### src/rtl/dsm_pkg.sv
// Shared constants and types for the second-order delta-sigma DAC modulator.
package dsm_pkg;
  localparam int          FS        = 32768;
  localparam logic [15:0] MIDSCALE  = 16'h8000;
  localparam int          DSM_IW    = 24;
  localparam int          DSM_CLAMP = 26214;
  localparam int          DSM_LIMIT = 2097152;

  typedef logic signed [DSM_IW-1:0] integ_t;
endpackage

### src/rtl/sigma_delta_dac_modulator_if.sv
// Sample/control bus between the sample source and the DAC modulator.
interface sigma_delta_dac_modulator_if;
  logic [15:0] dec_rate;
  logic [15:0] DATA;
  logic        data_en;
  logic        sample_req;
  logic        mdata1;
  logic        underrun;
  logic        overload;

  modport master (
    output dec_rate, DATA, data_en,
    input  sample_req, mdata1, underrun, overload
  );

  modport slave (
    input  dec_rate, DATA, data_en,
    output sample_req, mdata1, underrun, overload
  );
endinterface

### src/rtl/dsm2_core.sv
// Second-order CIFB modulator: input clamp, two integrators, 1-bit quantizer
// and overload recovery that clears both integrators.
module dsm2_core
  import dsm_pkg::*;
#(
  parameter int IW    = DSM_IW,
  parameter int CLAMP = DSM_CLAMP,
  parameter int LIMIT = DSM_LIMIT
) (
  input  logic        mclk1,
  input  logic        reset,
  input  logic [15:0] active,
  output logic        mdata1,
  output logic        overload
);
  localparam logic signed [IW-1:0] FS_W    = IW'(FS);
  localparam logic signed [IW-1:0] CLAMP_W = IW'(CLAMP);
  localparam logic signed [IW-1:0] LIMIT_W = IW'(LIMIT);

  logic signed [IW-1:0] int1_reg, int2_reg;
  logic signed [IW-1:0] x_raw, x, v, int1_next, int2_next;
  logic                 y, ovf;

  always_comb begin
    x_raw = $signed({{(IW-16){1'b0}}, active}) - FS_W;
    if (x_raw > CLAMP_W)
      x = CLAMP_W;
    else if (x_raw < -CLAMP_W)
      x = -CLAMP_W;
    else
      x = x_raw;

    y         = ~int2_reg[IW-1];
    v         = y ? FS_W : -FS_W;
    int1_next = int1_reg + x - v;
    int2_next = int2_reg + int1_next - v;
    ovf       = (int1_next > LIMIT_W) || (int1_next < -LIMIT_W) ||
                (int2_next > LIMIT_W) || (int2_next < -LIMIT_W);
  end

  always_ff @(posedge mclk1 or posedge reset) begin
    if (reset) begin
      int1_reg <= '0;
      int2_reg <= '0;
      mdata1   <= 1'b0;
      overload <= 1'b0;
    end else begin
      mdata1   <= y;
      overload <= ovf;
      // Recovery restarts from zero state, so the next output bit is a 1.
      if (ovf) begin
        int1_reg <= '0;
        int2_reg <= '0;
      end else begin
        int1_reg <= int1_next;
        int2_reg <= int2_next;
      end
    end
  end
endmodule

### src/rtl/sigma_delta_dac_modulator.sv
// Delta-sigma DAC front end: sample-period scheduler (counter plus
// pending/active register pair) feeding the second-order modulator core.
module sigma_delta_dac_modulator
  import dsm_pkg::*;
#(
  parameter int IW    = DSM_IW,
  parameter int CLAMP = DSM_CLAMP,
  parameter int LIMIT = DSM_LIMIT
) (
  input  logic                        mclk1,
  input  logic                        reset,
  sigma_delta_dac_modulator_if.slave  bus
);
  logic [15:0] counter_reg, period_m1;
  logic        boundary;
  logic [15:0] pending_reg, active_reg;
  logic        pending_valid_reg, primed_reg;
  logic        sample_req_reg, underrun_reg;
  logic        core_mdata1, core_overload;

  // ">=" rather than "==" so a shrinking dec_rate wraps at the next edge.
  always_comb begin
    period_m1 = (bus.dec_rate < 16'd2) ? 16'd1 : bus.dec_rate - 16'd1;
    boundary  = (counter_reg >= period_m1);
  end

  always_ff @(posedge mclk1 or posedge reset) begin
    if (reset) begin
      counter_reg       <= '0;
      sample_req_reg    <= 1'b0;
      underrun_reg      <= 1'b0;
      pending_reg       <= MIDSCALE;
      pending_valid_reg <= 1'b0;
      active_reg        <= MIDSCALE;
      primed_reg        <= 1'b0;
    end else begin
      counter_reg    <= boundary ? '0 : counter_reg + 16'd1;
      sample_req_reg <= boundary;
      underrun_reg   <= boundary && !pending_valid_reg && primed_reg;

      if (boundary && pending_valid_reg) begin
        active_reg <= pending_reg;
        primed_reg <= 1'b1;
      end

      // A strobe on the boundary cycle stays pending for the next period.
      if (bus.data_en) begin
        pending_reg       <= bus.DATA;
        pending_valid_reg <= 1'b1;
      end else if (boundary) begin
        pending_valid_reg <= 1'b0;
      end
    end
  end

  dsm2_core #(
    .IW    (IW),
    .CLAMP (CLAMP),
    .LIMIT (LIMIT)
  ) u_core (
    .mclk1    (mclk1),
    .reset    (reset),
    .active   (active_reg),
    .mdata1   (core_mdata1),
    .overload (core_overload)
  );

  assign bus.sample_req = sample_req_reg;
  assign bus.underrun   = underrun_reg;
  assign bus.mdata1     = core_mdata1;
  assign bus.overload   = core_overload;
endmodule

### src/flat_wrapper.sv
// flat-port wrapper written by rule: the top's interface ports become plain ports
module sigma_delta_dac_modulator_flat import dsm_pkg::*;
#(
  parameter int IW    = DSM_IW,
  parameter int CLAMP = DSM_CLAMP,
  parameter int LIMIT = DSM_LIMIT
)
  (mclk1, reset, bus_dec_rate, bus_DATA, bus_data_en, bus_sample_req, bus_mdata1, bus_underrun, bus_overload);
  sigma_delta_dac_modulator_if bus_i ();
  input  logic mclk1;
  input  logic reset;
  input wire logic [$bits(bus_i.dec_rate)-1:0] bus_dec_rate;
  input wire logic [$bits(bus_i.DATA)-1:0] bus_DATA;
  input wire logic [$bits(bus_i.data_en)-1:0] bus_data_en;
  output wire logic [$bits(bus_i.sample_req)-1:0] bus_sample_req;
  output wire logic [$bits(bus_i.mdata1)-1:0] bus_mdata1;
  output wire logic [$bits(bus_i.underrun)-1:0] bus_underrun;
  output wire logic [$bits(bus_i.overload)-1:0] bus_overload;
  assign bus_i.dec_rate = bus_dec_rate;
  assign bus_i.DATA = bus_DATA;
  assign bus_i.data_en = bus_data_en;
  assign bus_sample_req = bus_i.sample_req;
  assign bus_mdata1 = bus_i.mdata1;
  assign bus_underrun = bus_i.underrun;
  assign bus_overload = bus_i.overload;
  sigma_delta_dac_modulator #(.IW(IW), .CLAMP(CLAMP), .LIMIT(LIMIT)) u_core (.mclk1(mclk1), .reset(reset), .bus(bus_i));
endmodule
### config.mk
export PLATFORM = ihp-sg13g2
export DESIGN_NAME = sigma_delta_dac_modulator_flat
export DESIGN_NICKNAME = d
export VERILOG_FILES = /design/src/rtl/dsm_pkg.sv /design/src/rtl/sigma_delta_dac_modulator_if.sv /design/src/rtl/dsm2_core.sv /design/src/rtl/sigma_delta_dac_modulator.sv /design/src/flat_wrapper.sv
export SDC_FILE = /design/constraint.sdc
export NUM_CORES = 1
export LEC_CHECK = 0
export BUFFER_PORTS_ARGS = -buffer_cell sg13g2_buf_2
export CAP_MARGIN = 20
export CORE_AREA = 18 18 203 206
export CTS_BUF_LIST = sg13g2_buf_4
export CTS_CLUSTER_SIZE = 8
export DETAILED_ROUTE_END_ITERATION = 8
export DIE_AREA = 0 0 221 224
export PLACE_DENSITY = 0.87
export RECOVER_POWER = 100
export SYNTH_ARGS = -nofsm -noshare
export SYNTH_HDL_FRONTEND = slang
export SYNTH_HIERARCHICAL = 1
export SYNTH_SLANG_ARGS = --single-unit
### constraint.sdc
create_clock -name mclk1 -period 3.6 [get_ports mclk1]
set_input_delay 0.18 -clock mclk1 [delete_from_list [all_inputs] [get_ports mclk1]]
set_output_delay 0.18 -clock mclk1 [all_outputs]
set_load 0.01 [all_outputs]
==> impl_summary.txt, run 1 <==
----------------------------------------------------
[Final layout]
  Share of final-layout standard cells stronger than drive strength 1 ... 11.55%
  Area added between synthesis and finish ... 26.33%
  Most frequent standard cell in the layout excluding fill and tap cells ... sg13g2_buf_1
  Number of diodes added for antenna fixing ... 0
  Post-route cell area ... 25040 sq um
  Most used cells in the layout excluding fill and tap cells ... 577 x sg13g2_buf_1, 132 x sg13g2_o21ai_1, 117 x sg13g2_a21oi_1
  Net count of the finished layout ... 2197

[Placed design]
  RePlAce Congestion ... 0.5531
  Final HPWL DP ... 38510 um
  Port buffer count ... 38
  Pre-CTS setup slack ... -665.8 ps
  Placed Instance Area ... 22930 sq um

[Floorplan]
  Height of the die ... 224 um
  Tap Cells ... 0
  Core box area ... 34140 sq um
  Overall die area ... 49500 sq um
  # rows ... 49
  Die outline width ... 221 um
  Starting density of the core ... 58.05%
  I/O pins ... 39

[Global routing]
  Pin count of the biggest net entering global routing ... 17
  Overflow left after global routing ... 0
  Global-route wire length before repair ... 92410 um
  Antenna violations before repair ... 0
  Global-route usage over all layers ... 15.42%
  Via count of the first global-routing pass ... 14034

[Clocking]
  Clock buffer depth ... 2
  TritonCTS sink count ... 100
  CTS H-tree depth ... 4
  Clock tree from TritonCTS ... built
  Clock latency at the later pin of the worst-skew pair ... 330 ps
  Number of buffers inserted during clock tree synthesis ... 17
  Root cell of the clock tree ... sg13g2_buf_4
  Clock transition at the registers of the reported paths ... 70 ps

[Timing]
  Period Utilization, post-route ... 138.9%
  Setup skew after layout ... 14.10 ps
  Final critical-path setup slack ... -1400 ps
  Fin Setup TNS ... -62450 ps
  Setup repair after global routing missed its margin ... true
  Max-fanout violation count ... 1
  Final count of hold timing violations ... 0
  Max Clk Rate ... 200.0 MHz
  Max-slew violations ... 0
  Worst slew margin ... 80.27%
  Setup Viol. Count Final ... 47
  Worst Max-Slew Pin Slew ... 494.8 ps
  Period minus WS final ... 5000 ps

[Drt]
  Number of vias per cell after detailed routing ... 7.936
  Vias post-DR ... 17252
  Routed Antenna Nets ... 0
  Residual DRC ... 0
  Average routed wire per standard cell ... 33.26 um
  Detailed Route Iter0 Violations ... 2468
  Final wirelength ... 72310 um
  Length of the first detailed-routing pass in iterations ... 7

[Worst setup path]
  Crit-path max FO ... 8
  Crit path kind ... flip-flop to flip-flop
  Slowest cell on the critical path ... sg13g2_a221oi_1
  Crit-path max cell delay ... 370 ps
  Cell repeated most along the worst path ... sg13g2_buf_1
  R2r startpoint ... u_core/active_reg[15]
  Arrival time reported for the critical path endpoint ... 5190 ps
  Kind of capture point of the worst setup path ... flip-flop
  Setup crit start kind ... flip-flop
  Startpoint of the most critical setup path ... u_core/active_reg[15]
  Required @ worst endpoint ... 3790 ps

[Synth]
  Predominant post-synthesis flop cell ... sg13g2_dfrbpq_1
  Portion of the post-synthesis area used by sequential elements ... 24.72%
  Post-Syn Area per Cell ... 12.59 sq um
  Unique cell type count in the Yosys netlist ... 39
  Syn_nets ... 1609
  Synth warnings ... 5
  Combined area of all synthesized cells ... 19820 sq um
  Synthesized instance count ... 1574
  Number of flip-flops and latches in the synthesized netlist ... 100

[Outcome]
  Run status ... finished, violations left
  Failing checks ... fanout limit, setup timing

[Min path]
  Hold Startpoint ... bus_DATA[11]
  Worst Hold Class ... primary input to flip-flop

[Run]
  Maximum capacitance violations ... 0

----------------------------------------------------
-- cell families (layout without fill, tap and decap cells) --
kind of cell           after synthesis  count (layout)  synth area share (%)
AO/OA/AOI/OAI                      443             443                 23.27
XOR/XNOR                            83              83                 6.080
multiplexers                        63              63                 5.833
AND/OR/NAND/NOR                    665             665                 31.35
buffers and inverters              220             820                 8.745
flip-flops                         100             100                 24.72
-- stage by stage --
step,cells,hold WS (ps),utilization (%)
after floorplan,1574,256.5,-
after global placement,1997,272.8,67.16
after detailed placement,1997,275.6,67.16
after CTS,2107,27.95,71.10
after global routing,2174,-15.80,73.33
final,2174,41.82,73.33
-- per-layer routing --
metal	GRT usage (%)	vias up	wire length, um
Metal5	0.02120	-	961
Metal4	4.228	230	18870
Metal3	20.49	2534	25160
Metal2	39.23	7622	27320
Metal1	-	6866	-
-- Yosys cell counts (7+ instances only) --
cell | count | share of area (%)
sg13g2_buf_1 | 80 | 2.9
sg13g2_or3_1 | 12 | 0.77
sg13g2_nor2_1 | 120 | 4.4
sg13g2_and2_1 | 47 | 2.2
sg13g2_nor4_1 | 31 | 1.7
sg13g2_nand2_1 | 106 | 3.9
sg13g2_o21ai_1 | 132 | 6.0
sg13g2_inv_1 | 82 | 2.3
sg13g2_buf_2 | 30 | 1.4
sg13g2_nor3_1 | 51 | 2.3
sg13g2_or2_1 | 42 | 1.9
sg13g2_or4_1 | 18 | 1.3
sg13g2_dfrbpq_1 | 100 | 25
sg13g2_nand2b_1 | 41 | 1.9
sg13g2_buf_4 | 25 | 1.8
sg13g2_nand3_1 | 64 | 2.9
sg13g2_and3_1 | 25 | 1.6
sg13g2_a21oi_1 | 150 | 6.9
sg13g2_nand4_1 | 26 | 1.4
sg13g2_xnor2_1 | 63 | 4.6
sg13g2_mux2_1 | 56 | 5.1
sg13g2_a221oi_1 | 54 | 4.0
sg13g2_mux2_2 | 7 | 0.71
sg13g2_nand3b_1 | 14 | 0.90
sg13g2_nor2b_1 | 31 | 1.4
sg13g2_and4_1 | 18 | 1.3
sg13g2_xor2_1 | 20 | 1.5
sg13g2_a22oi_1 | 53 | 2.9
sg13g2_a21o_1 | 50 | 3.2
-- final cells by class --
type / count / area, sq um
Sequential cell: 100 / 4917
Clock inverter: 14 / 76.20
Inverter: 82 / 446.3
Timing Repair Buffer: 707 / 5833
Multi-Input combinational cell: 1254 / 13520
Clock buffer: 17 / 246.8
Fill cell: 1274 / 9105
-- worst max-delay path, delay by kind of cell (launching register included) --
| kind | cells | cell delay [ps] |
|---|---|---|
| xor+xnor | 1 | 200 |
| compound gates | 12 | 2010 |
| simple gates | 7 | 860 |
| flops | 1 | 220 |
| buf+inv | 14 | 1590 |
-- path summary, 6_finish.rpt --
kind / slack [ps] / end / cells past startpoint
worst max-delay path: -1400 / u_core/u_core/int1_reg[15] / 34
worst min-delay path: 40 / u_core/pending_reg[11] / 2
worst max register to register: -1400 / u_core/u_core/int1_reg[15] / 34
worst min register to register: 310 / u_core/bus.underrun / 1
max in group asynchronous: 2550 / u_core/primed_reg / 5
min in group asynchronous: 230 / u_core/counter_reg[1] / 2
-- timing repair --
action                     CTS  global route
hold endpoints to repair     1             2
resized for setup           78            51
setup buffers               79            68
hold buffers                 1             2
setup endpoints to repair   47            47
pin swaps                   81            69
Power of run 1 is not shown: default switching activity piles up to over one toggle a cycle in this logic, so the estimate is an artifact.
==> inputs of run 2 (changes only) <==
Settings changed: ABC_CLOCK_PERIOD_IN_PS from default to 5750, CORE_AREA 18 18 203 206 to 18 18 201 204, DIE_AREA 0 0 221 224 to 0 0 219 222, PLACE_DENSITY 0.87 to 0.85.
Clock period 3.6 ns to 5.75 ns, I/O delays scaled along.
==> run 2 against run 1 <==
Effect of this change: sequential share of layout area increased by 4.9 points; setup slack gained 2000 ps; wire length decreased by 44%; clock skew down 2.2 ps; critical path depth decreased by 7; first-iteration DRC count is 63% lower; cell count decreased by 26%; the run ends with fanout limit unresolved; non-clock buffer count shrank 556; maximum frequency fell by 3.4%; register-to-register slack improved by 2000 ps; count of clock-buffer cells in the layout did not move; cell area is 20% lower.
==> impl_summary.txt, run 2 (synthesis results as in run 1) <==
----------------------------------------------------
[Global routing]
  Global routing usage on Metal4 ... 0.2298%
  Antenna violations before repair ... 0
  Overflow left after global routing ... 0
  Global-route usage over all layers ... 11.14%
  Via count of the first global-routing pass ... 11143
  Global-route wire length before repair ... 66970 um
  Pin count of the biggest net entering global routing ... 17
  GR Metal3 Demand/Resource ... 16.91%
  Metal2 track demand over resource in global routing ... 28.86%
  Busiest metal layer after global routing ... Metal2

[Drt]
  Final wirelength ... 40750 um
  Routed Antenna Nets ... 0
  Average routed wire per standard cell ... 25.21 um
  Detailed Route Iter0 Violations ... 917
  Vias post-DR ... 11675
  Number of vias per cell after detailed routing ... 7.225
  Length of the first detailed-routing pass in iterations ... 5
  Residual DRC ... 0

[Floorplan]
  I/O pins ... 39
  # rows ... 48
  Starting density of the core ... 59.88%
  Core box area ... 33090 sq um
  Tap Cells ... 0
  Die outline width ... 219 um
  Overall die area ... 48620 sq um
  Height of the die ... 222 um

[Clocking]
  Clock transition at the registers of the reported paths ... 50 ps
  Resized Gates After CTS ... 0
  CTS H-tree depth ... 4
  Clock tree from TritonCTS ... built
  Number of buffers inserted during clock tree synthesis ... 17
  TritonCTS sink count ... 100
  Root cell of the clock tree ... sg13g2_buf_4
  Clock latency at the later pin of the worst-skew pair ... 320 ps
  Clock buffer depth ... 2

[Final layout]
  Most frequent standard cell in the layout excluding fill and tap cells ... sg13g2_a21oi_1
  Net count of the finished layout ... 1641
  Util after Layout ... 60.36%
  Share of final-layout standard cells stronger than drive strength 1 ... 4.765%
  Most used cells in the layout excluding fill and tap cells ... 152 x sg13g2_a21oi_1, 132 x sg13g2_o21ai_1, 120 x sg13g2_nor2_1
  Area added between synthesis and finish ... 0.8055%
  Number of diodes added for antenna fixing ... 0
  Non-filler instance count after layout ... 1616

[Placed design]
  Final HPWL DP ... 32460 um
  Port buffer count ... 38
  Placed instance count ... 1585
  RePlAce Congestion ... 0.5351

[Worst setup path]
  Kind of capture point of the worst setup path ... flip-flop
  Cell repeated most along the worst path ... sg13g2_buf_1
  Required @ worst endpoint ... 5940 ps
  Arrival time reported for the critical path endpoint ... 5360 ps
  Crit path kind ... flip-flop to flip-flop
  Slowest cell on the critical path ... sg13g2_o21ai_1
  Crit-path max FO ... 8
  Crit-path max cell delay ... 360 ps
  Setup crit start kind ... flip-flop

[Timing]
  Final count of hold timing violations ... 0
  Setup skew after layout ... 11.86 ps
  Setup Viol. Count Final ... 0
  Max-slew violations ... 0
  Worst slew margin ... 78.53%
  Max-fanout violation count ... 1
  Period Utilization, post-route ... 90.00%
  Fin Setup TNS ... 0 ps
  Period minus WS final ... 5175 ps
  Max Clk Rate ... 193.2 MHz
  Setup repair after global routing missed its margin ... false
  Worst Max-Slew Pin Slew ... 538.4 ps

[Outcome]
  Run status ... finished, violations left
  Failing checks ... fanout limit

[Run]
  Maximum capacitance violations ... 0

[Min path]
  Worst Hold Class ... primary input to flip-flop

----------------------------------------------------
[run 2: changes by cell type in the layout (fill, tap and decap cells not counted), moves of 15 or more]
cell,before,now
sg13g2_a21oi_1,117,152
sg13g2_a21oi_2,37,2
sg13g2_buf_1,577,118
sg13g2_buf_2,90,33
sg13g2_buf_4,32,17
sg13g2_buf_8,20,0
[run 2: worst max-delay path, delay by kind of cell (launching register included)]
| family | cells | cell delay (ps) |
|---|---|---|
| compound gates | 13 | 2190 |
| buf+inv | 6 | 1090 |
| simple gates | 6 | 1230 |
| mux | 1 | 140 |
| flops | 1 | 190 |
| xor+xnor | 1 | 210 |
[run 2: metrics by stage]
step           hold WS [ps]  setup WS (ps)  cell area [sq um]
5_1_grt               51.12          90.86              19980
4_1_cts               87.67          586.5              20000
3_5_place_dp          283.3          633.2              19690
6_report              112.0          574.9              19980
3_3_place_gp          259.7          756.4              19690
2_1_floorplan         257.4           1837              19820
[run 2: cell type report]
type                            instances  area (sq um)
Clock buffer                           17         246.8
Clock inverter                         12         65.32
Fill cell                            1814         13120
Inverter                               82         446.3
Multi-Input combinational cell       1254         13160
Sequential cell                       100          4899
Timing Repair Buffer                  151          1156
[run 2: per-layer routing]
metal / share of wire [%] / up-vias / wire length [um]
Metal2: 49 / 5353 / 20110
Metal5: 0.091 / - / 37
Metal4: 6.7 / 7 / 2713
Metal1: - / 5741 / -
Metal3: 44 / 574 / 17890
[run 2: worst paths after layout]
kind                       slack, ps             startpoint                          to  cells after the start
max                              570  u_core/active_reg[15]  u_core/u_core/int1_reg[11]                     27
min                              110           bus_DATA[15]      u_core/pending_reg[15]                      2
max reg2reg                      570  u_core/active_reg[15]  u_core/u_core/int1_reg[11]                     27
min reg2reg                      290      u_core/primed_reg         u_core/bus.underrun                      1
max in group asynchronous       4490                  reset  u_core/u_core/int2_reg[13]                      6
min in group asynchronous        230                  reset      u_core/u_core/overload                      2
[run 2: what timing repair did]
item | 4_1_cts | 5_1_grt
endpoints found under the setup margin | 0 | 22
hold buffers | 0 | 0
setup buffers | 0 | 2
Power of run 2 is left out for the same reason.
